**src/rtl/bullet_damage_engine_pkg.sv**
```systemverilog
// Shared game definitions: bullet colour codes, damage-engine FSM encoding
// and HP defaults also used by the VGA state formatter.
package bullet_damage_engine_pkg;

  localparam logic [2:0] COL_WHITE  = 3'd0;
  localparam logic [2:0] COL_BLUE   = 3'd1;
  localparam logic [2:0] COL_ORANGE = 3'd2;
  localparam logic [2:0] COL_GREEN  = 3'd3;

  localparam int DEF_HP_MAX   = 100;
  localparam int DEF_DMG_AMT  = 5;
  localparam int DEF_HEAL_AMT = 3;

  typedef enum logic [1:0] {
    ST_IDLE  = 2'd0,
    ST_SCAN  = 2'd1,
    ST_APPLY = 2'd2
  } state_t;

endpackage

```
**src/rtl/bullet_damage_engine_aabb_overlap.sv**
```systemverilog
// Combinational axis-aligned box overlap test between the player square
// and one bullet rectangle; edge sums carry an extra bit so nothing wraps.
module aabb_overlap #(
  parameter int POS_W = 8
) (
  input  logic [POS_W-1:0] px_i,
  input  logic [POS_W-1:0] py_i,
  input  logic [POS_W-1:0] ps_i,
  input  logic [POS_W-1:0] bx_i,
  input  logic [POS_W-1:0] by_i,
  input  logic [POS_W-1:0] bw_i,
  input  logic [POS_W-1:0] bh_i,
  output logic             hit_o
);

  logic [POS_W:0] p_x_end, p_y_end, b_x_end, b_y_end;

  assign p_x_end = {1'b0, px_i} + {1'b0, ps_i};
  assign p_y_end = {1'b0, py_i} + {1'b0, ps_i};
  assign b_x_end = {1'b0, bx_i} + {1'b0, bw_i};
  assign b_y_end = {1'b0, by_i} + {1'b0, bh_i};

  // Strict compares: boxes that only share an edge do not collide.
  assign hit_o = ({1'b0, px_i} < b_x_end) && ({1'b0, bx_i} < p_x_end) &&
                 ({1'b0, py_i} < b_y_end) && ({1'b0, by_i} < p_y_end);

endmodule

```
**src/rtl/bullet_damage_engine.sv**
```systemverilog
// Per-tick scan of all bullet channels against the player through one shared
// overlap checker; resolves the first qualifying hit into damage or heal.
module bullet_damage_engine
  import bullet_damage_engine_pkg::*;
#(
  parameter int N_BULLETS = 4,
  parameter int POS_W     = 8,
  parameter int HP_W      = 8,
  parameter int HP_MAX    = DEF_HP_MAX,
  parameter int DMG_AMT   = DEF_DMG_AMT,
  parameter int HEAL_AMT  = DEF_HEAL_AMT,
  parameter int IFRAMES   = 5,
  localparam int IDX_W    = (N_BULLETS > 1) ? $clog2(N_BULLETS) : 1
) (
  input  logic                         clk,
  input  logic                         reset,
  input  logic                         tick,
  input  logic                         restart,
  input  logic [POS_W-1:0]             player_x,
  input  logic [POS_W-1:0]             player_y,
  input  logic [POS_W-1:0]             player_size,
  input  logic                         player_moving,
  input  logic [N_BULLETS*2*POS_W-1:0] bullet_pos,
  input  logic [N_BULLETS*2*POS_W-1:0] bullet_size,
  input  logic [N_BULLETS*3-1:0]       bullet_color,
  input  logic [N_BULLETS-1:0]         bullet_active,
  output logic [HP_W-1:0]              hp,
  output logic                         is_death,
  output logic                         invuln,
  output logic                         hit_valid,
  output logic [IDX_W-1:0]             hit_index,
  output logic                         busy,
  output state_t                       dbg_state
);

  localparam int CNT_W = (IFRAMES > 0) ? $clog2(IFRAMES + 1) : 1;

  state_t             state_q, state_d;
  logic [IDX_W-1:0]   idx_q, idx_d, found_idx_q, found_idx_d, hit_index_q, hit_index_d;
  logic               found_q, found_d, found_heal_q, found_heal_d;
  logic [POS_W-1:0]   px_q, px_d, py_q, py_d, ps_q, ps_d;
  logic               mov_q, mov_d;
  logic [HP_W-1:0]    hp_q, hp_d;
  logic               dead_q, dead_d, invuln_q, invuln_d;
  logic               hit_valid_q, hit_valid_d, busy_q, busy_d;
  logic [CNT_W-1:0]   cnt_q, cnt_d;

  logic [2*POS_W-1:0] cur_pos, cur_size;
  logic [2:0]         cur_col;
  logic               cur_act, overlap, dmg_type, heal_type, chan_hit;
  logic [HP_W:0]      heal_sum;

  // Bullet inputs are read live for the channel under scan.
  assign cur_pos  = bullet_pos[int'(idx_q)*2*POS_W +: 2*POS_W];
  assign cur_size = bullet_size[int'(idx_q)*2*POS_W +: 2*POS_W];
  assign cur_col  = bullet_color[int'(idx_q)*3 +: 3];
  assign cur_act  = bullet_active[idx_q];

  aabb_overlap #(.POS_W(POS_W)) u_overlap (
    .px_i  (px_q),
    .py_i  (py_q),
    .ps_i  (ps_q),
    .bx_i  (cur_pos[2*POS_W-1:POS_W]),
    .by_i  (cur_pos[POS_W-1:0]),
    .bw_i  (cur_size[2*POS_W-1:POS_W]),
    .bh_i  (cur_size[POS_W-1:0]),
    .hit_o (overlap)
  );

  always_comb begin
    dmg_type  = 1'b0;
    heal_type = 1'b0;
    case (cur_col)
      COL_WHITE:  dmg_type  = 1'b1;
      COL_BLUE:   dmg_type  = mov_q;
      COL_ORANGE: dmg_type  = !mov_q;
      COL_GREEN:  heal_type = 1'b1;
      default:    ;
    endcase
  end

  assign chan_hit = cur_act && overlap && (heal_type || (dmg_type && (cnt_q == '0)));
  assign heal_sum = {1'b0, hp_q} + (HP_W+1)'(HEAL_AMT);

  always_ff @(posedge clk or posedge reset) begin
    if (reset) begin
      state_q      <= ST_IDLE;
      idx_q        <= '0;
      found_q      <= 1'b0;
      found_idx_q  <= '0;
      found_heal_q <= 1'b0;
      px_q         <= '0;
      py_q         <= '0;
      ps_q         <= '0;
      mov_q        <= 1'b0;
      hp_q         <= HP_W'(HP_MAX);
      dead_q       <= 1'b0;
      cnt_q        <= '0;
      invuln_q     <= 1'b0;
      hit_valid_q  <= 1'b0;
      hit_index_q  <= '0;
      busy_q       <= 1'b0;
    end else begin
      state_q      <= state_d;
      idx_q        <= idx_d;
      found_q      <= found_d;
      found_idx_q  <= found_idx_d;
      found_heal_q <= found_heal_d;
      px_q         <= px_d;
      py_q         <= py_d;
      ps_q         <= ps_d;
      mov_q        <= mov_d;
      hp_q         <= hp_d;
      dead_q       <= dead_d;
      cnt_q        <= cnt_d;
      invuln_q     <= invuln_d;
      hit_valid_q  <= hit_valid_d;
      hit_index_q  <= hit_index_d;
      busy_q       <= busy_d;
    end
  end

  always_comb begin
    state_d = state_q;
    case (state_q)
      ST_IDLE:  if (tick && !dead_q) state_d = ST_SCAN;
      ST_SCAN:  if (idx_q == IDX_W'(N_BULLETS - 1)) state_d = ST_APPLY;
      ST_APPLY: state_d = ST_IDLE;
      default:  state_d = ST_IDLE;
    endcase
    if (restart) state_d = ST_IDLE;
  end

  always_comb begin
    idx_d        = idx_q;
    found_d      = found_q;
    found_idx_d  = found_idx_q;
    found_heal_d = found_heal_q;
    px_d         = px_q;
    py_d         = py_q;
    ps_d         = ps_q;
    mov_d        = mov_q;
    hp_d         = hp_q;
    dead_d       = dead_q;
    cnt_d        = cnt_q;
    hit_valid_d  = 1'b0;
    hit_index_d  = hit_index_q;
    case (state_q)
      ST_IDLE: begin
        if (tick && !dead_q) begin
          px_d    = player_x;
          py_d    = player_y;
          ps_d    = player_size;
          mov_d   = player_moving;
          found_d = 1'b0;
          idx_d   = '0;
          if (cnt_q != '0) cnt_d = cnt_q - 1'b1;
        end
      end
      ST_SCAN: begin
        // Lowest index wins; later channels are still visited.
        if (!found_q && chan_hit) begin
          found_d      = 1'b1;
          found_idx_d  = idx_q;
          found_heal_d = heal_type;
        end
        idx_d = idx_q + 1'b1;
      end
      ST_APPLY: begin
        if (found_q) begin
          hit_valid_d = 1'b1;
          hit_index_d = found_idx_q;
          if (found_heal_q) begin
            hp_d = (heal_sum > (HP_W+1)'(HP_MAX)) ? HP_W'(HP_MAX) : heal_sum[HP_W-1:0];
          end else begin
            hp_d  = (hp_q <= HP_W'(DMG_AMT)) ? '0 : hp_q - HP_W'(DMG_AMT);
            cnt_d = CNT_W'(IFRAMES);
            if (hp_q <= HP_W'(DMG_AMT)) dead_d = 1'b1;
          end
        end
      end
      default: ;
    endcase
    if (restart) begin
      hp_d        = HP_W'(HP_MAX);
      dead_d      = 1'b0;
      cnt_d       = '0;
      found_d     = 1'b0;
      hit_valid_d = 1'b0;
    end
  end

  assign busy_d   = (state_d != ST_IDLE);
  assign invuln_d = (cnt_d != '0);

  assign hp        = hp_q;
  assign is_death  = dead_q;
  assign invuln    = invuln_q;
  assign hit_valid = hit_valid_q;
  assign hit_index = hit_index_q;
  assign busy      = busy_q;
  assign dbg_state = state_q;

endmodule
```
**config.mk**
```make
export PLATFORM = asap7
export DESIGN_NAME = bullet_damage_engine
export DESIGN_NICKNAME = d
export VERILOG_FILES = /design/src/rtl/bullet_damage_engine_pkg.sv /design/src/rtl/bullet_damage_engine_aabb_overlap.sv /design/src/rtl/bullet_damage_engine.sv
export SDC_FILE = /design/constraint.sdc
export NUM_CORES = 1
export LEC_CHECK = 0
export ABC_AREA = 1
export BUFFER_PORTS_ARGS = -buffer_cell BUFx4_ASAP7_75t_R
export CAP_MARGIN = 20
export CORE_MARGIN = 3
export CORE_UTILIZATION = 62
export CORNER = BC
export DETAILED_ROUTE_END_ITERATION = 10
export PLACE_DENSITY = 0.95
export SYNTH_ARGS = -nofsm -noshare
export SYNTH_HDL_FRONTEND = slang
export SYNTH_HIERARCHICAL = 1
export SYNTH_MINIMUM_KEEP_SIZE = 0
export SYNTH_SLANG_ARGS = --single-unit
```
**constraint.sdc**
```tcl
# times in ps, capacitances in fF
create_clock -name clk -period 730 [get_ports clk]
set_clock_uncertainty 5 [all_clocks]
set_input_delay 73 -clock clk [delete_from_list [all_inputs] [get_ports clk]]
set_output_delay 73 -clock clk [all_outputs]
set_load 2 [all_outputs]
```
==> results.json, run 1 <==
{
  "layout.nets": 1393,
  "cp-startpoint": "idx_q[1]$_DFFE_PP0P_",
  "slew-limit-headroom_pct": 51.4,
  "worst_ep_arrival_time_ps": 578,
  "initial_core_util_pct": 64.0,
  "cts.reportedPaths.clkPinSlew_ps": 24,
  "clk_root_buffer_cell": "BUFx4",
  "filler_cell_count": 880,
  "global_route_usage_sum_pct": 8.86,
  "clock-sinks": 50,
  "clock_tree.htree_level_count": 2,
  "route.detailed.vias_per_inst": 6.80,
  "max_freq_mhz": 1820,
  "synth-seq-area-share_pct": 17.1,
  "layout.area.seq_um2": 19.0,
  "yosys.area.top_type_share_pct": 17.1,
  "tritoncts.num_buffers": 5,
  "synthesis.yosys.warnings": 33,
  "critical_path.endpoint_type": "register",
  "cts_post_setup_buffers_inserted": 0,
  "status": "finished clean",
  "syn_area_um2": 111,
  "synth_largest_area_cell": "DFFASRHQNx1",
  "grt_first_pass_wirelength_um": 4210,
  "min_period_over_period_pct": 75.2,
  "die-height_um": 19.4,
  "grt_pass1_vias": 8715,
  "ant_nets": 0,
  "grt_max_degree": 83,
  "pre_cts_slack_ps": 188,
  "synth_seq_cells": 50,
  "max-vdd-ir-drop_mv": 2.38,
  "area_added_between_synthesis_and_finish_pct": 18.6,
  "route.detailed.wl_per_inst_um": 2.11,
  "multiInputGateArea_um2": 78.6,
  "post-route-util_pct": 76.0,
  "crit-reg2reg-launch": "idx_q[1]$_DFFE_PP0P_",
  "post_route_cells_drive_above_1_share_pct": 28.9,
  "power_density_mw_per_mm2": 7390,
  "layout_min_cycle_time_ps": 549,
  "site_rows": 48,
  "detailroute.via_count": 8921,
  "worstSkewPairLatency_ps": 46,
  "final_layout_worst_hold_slack_ps": 37.6,
  "max_cap_violations": 0,
  "most_frequent_cells_in_the_layout": "BUFx4, INVx1, AO21x1",
  "tritoncts": "built",
  "report.power.total_w": 0.000971,
  "cts_buffer_depth": 2,
  "setup_slack_ps": 181,
  "firstDrtPassIters": 4,
  "timing.critical_path.required_ps": 759,
  "pins_over_slew_limit": 0,
  "post_synth.cell_area_avg_um2": 0.109,
  "ctsResizeCount": 0,
  "io_buffers": 188,
  "dpl.hpwl_um": 2440,
  "postCtsHoldBufs": 0,
  "drt-initial-drc-count": 121,
  "io_pins": 189,
  "worst_slew_pin_slew_ps": 156,
  "die-area_um2": 375,
  "chipWidth_um": 19.4,
  "post_synth_main_area_contributors": "DFFASRHQNx1, AO21x1, AOI21x1",
  "detail_route.drc_violations": 0,
  "setup-violations-final": 0,
  "number_of_antenna_cells_inserted": 0,
  "core-area_um2": 173,
  "drt_wl_total_um": 2770,
  "critical_path.startpoint_type": "register",
  "worst-path-max-fanout": 42,
  "totalNegativeSetupSlack_ps": 0,
  "leakagePower_nw": 78.1,
  "worst_hold_startpoint": "player_x[0]",
  "globalRoute.totalOverflow": 0,
  "min_path_type": "in -> reg",
  "final_hold_viol_count": 0,
  "yosys.cell_types.count": 39,
  "grt_setup_unrepaired": "false",
  "critical_path_class": "reg -> reg",
  "globalplace.congestion": 0.597,
  "synth_cells": 1014,
  "mostFrequentLayoutCell": "BUFx4"
}
==> area by class of cell <==
cell class / instances / share of cell area, %
well taps: 96 / 2.13
multi-input cells: 734 / 59.8
inverters: 182 / 6.25
clock buffers: 6 / 0.522
tie cells: 50 / 1.67
repair buffers: 191 / 14.9
flip-flops and latches: 50 / 14.4
clock inverters: 2 / 0.300
==> metrics by stage <==
step                instance area, um2  std cells
floorplan                          113       1063
global placement                   130       1303
finish                             131       1311
CTS                                131       1311
global route                       131       1311
detailed placement                 130       1303
==> routing by layer <==
metal	routed length (um)	global-route usage [%]	vias to the layer above
M7	0	0	-
M6	0	0	0
M5	453	8.63	2
M4	307	3.47	178
M3	1290	17.2	545
M2	720	14.6	4655
M1	-	-	3541
==> path summary, 6_finish.rpt <==
path | cells past startpoint | end | slack (ps)
worst min-delay path | 2 | px_q[0]$_DFFE_PP0P_ | 38
worst max register to register | 24 | found_idx_q[0]$_DFFE_PP0P_ | 181
worst min register to register | 1 | hp[3]$_DFFE_PP0P_ | 42
worst max-delay path | 24 | found_idx_q[0]$_DFFE_PP0P_ | 181
min in group asynchronous | 3 | hp[4]$_DFFE_PP0P_ | 54
max in group asynchronous | 3 | hp[6]$_DFFE_PP1P_ | 613
==> sequential cells by signal, indices dropped and copies added, names as in the netlist, 2 cells and up <==
register	flops
hp	8
py_q	8
cnt_q	3
hit_index	2
px_q	8
ps_q	8
found_idx_q	2
idx_q	2
dbg_state	2
==> synthesized netlist by cell type (all sizes together) <==
library cell	count
AND2	54
AND3	6
AO21	142
AO32	1
AOI21	106
AOI22	5
AOI221	1
BUF	47
DFFASRHQN	50
FA	6
INV	182
MAJ	3
NAND2	116
NAND3	23
NOR2	124
NOR3	10
OA21	10
OAI21	70
OAI22	4
OR2	6
OR4	1
OR5	1
TIEHI	1
XNOR2	9
XOR2	36
==> kinds of logic after synthesis <==
group / after synthesis / share of synthesized area, %
adder cells (fa/ha/maj): 9 / 1.46
flip-flops: 50 / 17.1
AND/OR/NAND/NOR: 341 / 30.8
XOR/XNOR: 45 / 6.59
AO/OA/AOI/OAI: 339 / 32.2
other: 1 / 0.0395
buffers and inverters: 229 / 11.9
==> where the power goes <==
group          switching (W)  internal [W]
clock              0.0000366     0.0000248
sequential         0.0000123     0.0000930
combinational       0.000473      0.000330
total               0.000522      0.000448
==> worst max-delay path, stage by stage (launching register included) <==
cell and delay [ps]:
DFFASRHQNx1 51, BUFx3 61, AOI21x1 16, INVx1 9
AO21x1 12, AND2x2 19, NAND2x1 10, FAx1 41
INVx1 24, FAx1 79, OAI22x1 19, AOI21x1 10
AOI221x1 13, NOR2x1 12, NOR2x1 11, NAND3x1 10
NAND3x1 16, NOR2x2 12, NAND2x1 10, NOR2x1 14
OAI21x1 13, NOR2x1 14, NAND2x1 18, NAND3x1 10
NAND2x1 9
(Power assumes the default switching activity.)
==> run 2: changes to the inputs <==
CORE_UTILIZATION = 57   (was 62)
PLACE_DENSITY = 0.92   (was 0.95)
clock period = 540 ps   (was 730 ps; I/O delays follow)
==> results.json, run 2 (synthesis gave the netlist of run 1 again) <==
{
  "cts_post_setup_buffers_inserted": 0,
  "post_route_cells_drive_above_1_share_pct": 29.2,
  "detail_route.drc_violations": 0,
  "mostFrequentLayoutCell": "BUFx4",
  "clk_root_buffer_cell": "BUFx4",
  "worst_slew_pin_slew_ps": 118,
  "grt_setup_unrepaired": "false",
  "tritoncts": "built",
  "globalplace.congestion": 0.585,
  "pins_over_slew_limit": 0,
  "finish.cell_count_without_fillers": 1321,
  "die-height_um": 19.9,
  "worst_ep_arrival_time_ps": 526,
  "max_cap_violations": 0,
  "critical_path.startpoint_type": "register",
  "power_density_mw_per_mm2": 9960,
  "placedInstanceArea_um2": 131,
  "critical_path.endpoint_type": "register",
  "tritoncts.num_buffers": 5,
  "ant_nets": 0,
  "drt-initial-drc-count": 208,
  "min_period_over_period_pct": 92.2,
  "layout_min_cycle_time_ps": 498,
  "clock_tree.htree_level_count": 2,
  "globalRoute.totalOverflow": 0,
  "status": "finished clean",
  "critical_path_class": "reg -> reg",
  "final_hold_viol_count": 0,
  "worstSkewPairLatency_ps": 44,
  "grt_pass1_vias": 8707,
  "cts_buffer_depth": 2,
  "route.detailed.vias_per_inst": 6.63,
  "site_rows": 50,
  "io_pins": 189,
  "max-vdd-ir-drop_mv": 3.49,
  "area_added_between_synthesis_and_finish_pct": 19.2,
  "detailroute.via_count": 8762,
  "most_frequent_cells_in_the_layout": "BUFx4, INVx1, AO21x1",
  "min_path_type": "in -> reg",
  "design_area_um2": 132,
  "timing.critical_path.required_ps": 568,
  "chipWidth_um": 19.9,
  "die-area_um2": 397,
  "postCtsHoldBufs": 0,
  "post-route-util_pct": 70.4,
  "ctsResizeCount": 0,
  "cts.reportedPaths.clkPinSlew_ps": 23,
  "post-place-cells": 1313,
  "clock-sinks": 50,
  "route.detailed.wl_per_inst_um": 2.09,
  "number_of_antenna_cells_inserted": 0,
  "drt_wl_total_um": 2760,
  "io_buffers": 188,
  "initial_core_util_pct": 59.1,
  "filler_cell_count": 1017,
  "grt_first_pass_wirelength_um": 4230,
  "layout.nets": 1399,
  "leakagePower_nw": 78.9,
  "setup-violations-final": 0,
  "core-area_um2": 187,
  "grt_max_degree": 54,
  "global_route_usage_sum_pct": 8.32,
  "slew-limit-headroom_pct": 63.2,
  "dpl.hpwl_um": 2480,
  "firstDrtPassIters": 4,
  "worst-path-max-fanout": 42,
  "totalNegativeSetupSlack_ps": 0,
  "max_freq_mhz": 2010
}
run 2: cell types whose count changed in the layout (fill, tap and decap cells not counted):
cell,before,now
BUFx8,1,0
CKINVDCx5p33,1,0
BUFx6f,1,4
INVx3,4,3
BUFx3,2,5
INVx5,1,2
BUFx2,0,1
BUFx12,0,1
run 2: where the power goes:
group	switching [W]	internal, W	total [W]	leakage (nW)
Sequential	0.0000169	0.000126	0.000143	5.54
Combinational	0.000639	0.000449	0.00109	72.6
Clock	0.0000455	0.0000387	0.0000842	0.734
run 2: cell type report:
type | instances | area [um2] | share of cell area, %
sequential | 50 | 19.0 | 14.4
tap | 100 | 2.92 | 2.21
inverter | 182 | 8.21 | 6.22
timing repair buffer | 197 | 20.2 | 15.3
multi-input combinational | 734 | 78.6 | 59.5
tie | 50 | 2.19 | 1.66
clock buffer | 7 | 0.816 | 0.619
clock inverter | 1 | 0.102 | 0.0773
run 2: worst paths after layout:
| check | startpoint | end | slack [ps] | depth (start not counted) |
|---|---|---|---|---|
| worst max-delay path | idx_q[1]$_DFFE_PP0P_ | found_idx_q[1]$_DFFE_PP0P_ | 42 | 25 |
| worst max register to register | idx_q[1]$_DFFE_PP0P_ | found_idx_q[1]$_DFFE_PP0P_ | 42 | 25 |
| worst min register to register | hp[3]$_DFFE_PP0P_ | hp[3]$_DFFE_PP0P_ | 42 | 1 |
| max in group asynchronous | reset | hp[5]$_DFFE_PP1P_ | 435 | 3 |
| min in group asynchronous | reset | ps_q[4]$_DFFE_PP0P_ | 44 | 3 |
| worst min-delay path | player_moving | mov_q$_DFFE_PP0P_ | 20 | 2 |
run 2: routing by layer:
metal	global-route usage (%)	routed length, um
M2	13.9	749
M3	16.8	1310
M4	3.01	287
M5	7.28	416
M6	0	0
M7	0	0
run 2: worst max-delay path, cell delays in order, from the launching register on:
cell and delay (ps):
DFFASRHQNx1 54, BUFx6f 35, AOI21x1 18, INVx1 7
AO21x1 16, AND2x2 19, NAND2x1 14, FAx1 18
INVx1 18, FAx1 68, OAI22x1 17, AOI21x1 12
AOI221x1 12, NOR2x1 13, NOR2x1 11, NAND3x1 15
NAND3x1 12, NOR2x2 10, NAND2x1 7, NOR2x1 11
OAI21x1 17, INVx2 12, NAND2x1 9, NOR2x1 15
OAI21x1 10, NAND2x1 13
run 2: per-stage QoR:
step / setup slack [ps] / hold WS (ps) / total power (W)
finish: 42.1 / 20.0 / 0.00131
floorplan: 31.6 / 37.2 / 0.00113
CTS: 48.8 / 20.4 / 0.00132
global route: 26.4 / 18.4 / 0.00137
global placement: 61.6 / 40.3 / 0.00122
detailed placement: 49.7 / 41.1 / 0.00123
==> run 3: changes to the inputs <==
PLACE_DENSITY = 0.87   (was 0.92)
==> results.json, run 3 (synthesis gave the netlist of run 1 again) <==
{
  "route.detailed.wl_per_inst_um": 2.08,
  "critical_path.endpoint_type": "register",
  "tritoncts.num_buffers": 5,
  "cts_post_setup_buffers_inserted": 0,
  "final_hold_viol_count": 0,
  "global_route_usage_sum_pct": 8.45,
  "route.detailed.vias_per_inst": 6.60,
  "grt_first_pass_wirelength_um": 4270,
  "io_buffers": 188,
  "cp_top_family": "simple AND/OR/NAND/NOR gates",
  "final_layout_worst_hold_slack_ps": 19.5,
  "most_frequent_cells_in_the_layout": "BUFx4, INVx1, AO21x1",
  "grt_setup_unrepaired": "false",
  "chipWidth_um": 19.9,
  "multiInputGateArea_um2": 78.6,
  "cp_num_cells": 24,
  "detailroute.via_count": 8744,
  "layout.area.seq_um2": 19.0,
  "drt-initial-drc-count": 143,
  "firstDrtPassIters": 4,
  "dpl.hpwl_um": 2460,
  "ant_nets": 0,
  "critical_path_class": "reg -> reg",
  "number_of_antenna_cells_inserted": 0,
  "worst-path-max-fanout": 46,
  "globalRoute.totalOverflow": 0,
  "min_path_type": "in -> reg",
  "grt_max_degree": 54,
  "min_period_over_period_pct": 93.4,
  "clock_tree.htree_level_count": 2,
  "globalplace.congestion": 0.584,
  "slew-limit-headroom_pct": 40.6,
  "worst_ep_arrival_time_ps": 533,
  "power_density_mw_per_mm2": 9980,
  "cp_slowest_cell": "FAx1",
  "max_stage_delay_ps": 69,
  "r2r_cells": 24,
  "site_rows": 50,
  "io_pins": 189,
  "ctsResizeCount": 0,
  "timing.critical_path.buf_inv": 3,
  "grt_pass1_vias": 8675,
  "tritoncts": "built",
  "layout_min_cycle_time_ps": 505,
  "status": "finished clean",
  "filler_cell_count": 1070,
  "core-area_um2": 187,
  "critical_path.startpoint_type": "register",
  "max-vdd-ir-drop_mv": 3.33,
  "r2r_end": "found_idx_q[0]$_DFFE_PP0P_",
  "mostFrequentLayoutCell": "BUFx4",
  "cts_buffer_depth": 2,
  "clock-sinks": 50,
  "area_added_between_synthesis_and_finish_pct": 19.4,
  "pre_cts_slack_ps": 49.4,
  "detail_route.drc_violations": 0,
  "worst_reg2reg_setup_slack_ps": 35,
  "timing.critical_path.required_ps": 569,
  "cp-startpoint": "idx_q[0]$_DFFE_PP0P_",
  "worst_slew_pin_slew_ps": 190,
  "max_cap_violations": 0,
  "initial_core_util_pct": 59.1,
  "layout.nets": 1402,
  "max_freq_mhz": 1980,
  "postCtsHoldBufs": 0,
  "die-height_um": 19.9,
  "setup-violations-final": 0,
  "pins_over_slew_limit": 0,
  "critical_path.endpoint": "found_idx_q[0]$_DFFE_PP0P_",
  "post_route_cells_drive_above_1_share_pct": 29.4,
  "die-area_um2": 397,
  "leakagePower_nw": 79.1,
  "cp_cell_sequence": "BUFx6f, AO21x1, AO21x1, AND2x2, NAND2x1, FAx1, INVx1, FAx1, OAI22x1, AOI21x1, AOI221x1, NOR2x1, NOR2x1, NAND3x1, NAND3x1, NOR2x2, NAND2x1, NOR2x1, OAI21x1, INVx2, NAND2x1, NOR2x1, OAI21x1, NAND2x1",
  "clk_root_buffer_cell": "BUFx4",
  "setup_slack_ps": 35.5,
  "totalNegativeSetupSlack_ps": 0,
  "worstSkewPairLatency_ps": 45,
  "crit-reg2reg-launch": "idx_q[0]$_DFFE_PP0P_",
  "cts.reportedPaths.clkPinSlew_ps": 22,
  "drt_wl_total_um": 2750
}
==> run 3: cell types whose count changed in the layout (fill, tap and decap cells not counted), sizes merged <==
| cell | change |
|---|---|
| BUF | +3 |
==> run 3: cell type report <==
type | instances | area share, %
repair buffers | 200 | 15.4
tie cells | 50 | 1.65
flip-flops and latches | 50 | 14.3
multi-input cells | 734 | 59.4
clock inverters | 1 | 0.0662
clock buffers | 7 | 0.695
well taps | 100 | 2.21
inverters | 182 | 6.21
==> run 3: metal layers <==
layer	vias up	track usage [%]	wire length (um)
M5	0	8.05	444
M1	3561	-	-
M2	4554	14.1	758
M7	-	0	0
M3	455	16.2	1260
M6	0	0	0
M4	174	3.45	282
==> run 3: worst min path at each step <==
stage,start,endpoint,slack [ps],depth (start not counted)
5_1_grt,player_x[0],px_q[0]$_DFFE_PP0P_,18,2
3_5_place_dp,hp[3]$_DFFE_PP0P_,hp[3]$_DFFE_PP0P_,41,1
6_report,player_size[6],ps_q[6]$_DFFE_PP0P_,19,2
3_3_place_gp,hp[3]$_DFFE_PP0P_,hp[3]$_DFFE_PP0P_,40,1
2_1_floorplan,hp[3]$_DFFE_PP0P_,hp[3]$_DFFE_PP0P_,37,1
4_1_cts,player_x[1],px_q[1]$_DFFE_PP0P_,19,2
==> run 3: power breakdown <==
part / switching (W) / internal, W
Clock: 0.0000458 / 0.0000442
Combinational: 0.000638 / 0.000449
Sequential: 0.0000169 / 0.000126
Total: 0.000700 / 0.000619
==> run 3: stage by stage <==
step | power [W] | std cells | utilization [%] | cell area [um2]
after floorplan | 0.00113 | 1063 | - | 113
after global placement | 0.00122 | 1316 | 70.0 | 131
after detailed placement | 0.00123 | 1316 | 70.0 | 131
after CTS | 0.00132 | 1324 | 70.6 | 132
after global routing | 0.00138 | 1324 | 70.6 | 132
final | 0.00132 | 1324 | 70.6 | 132
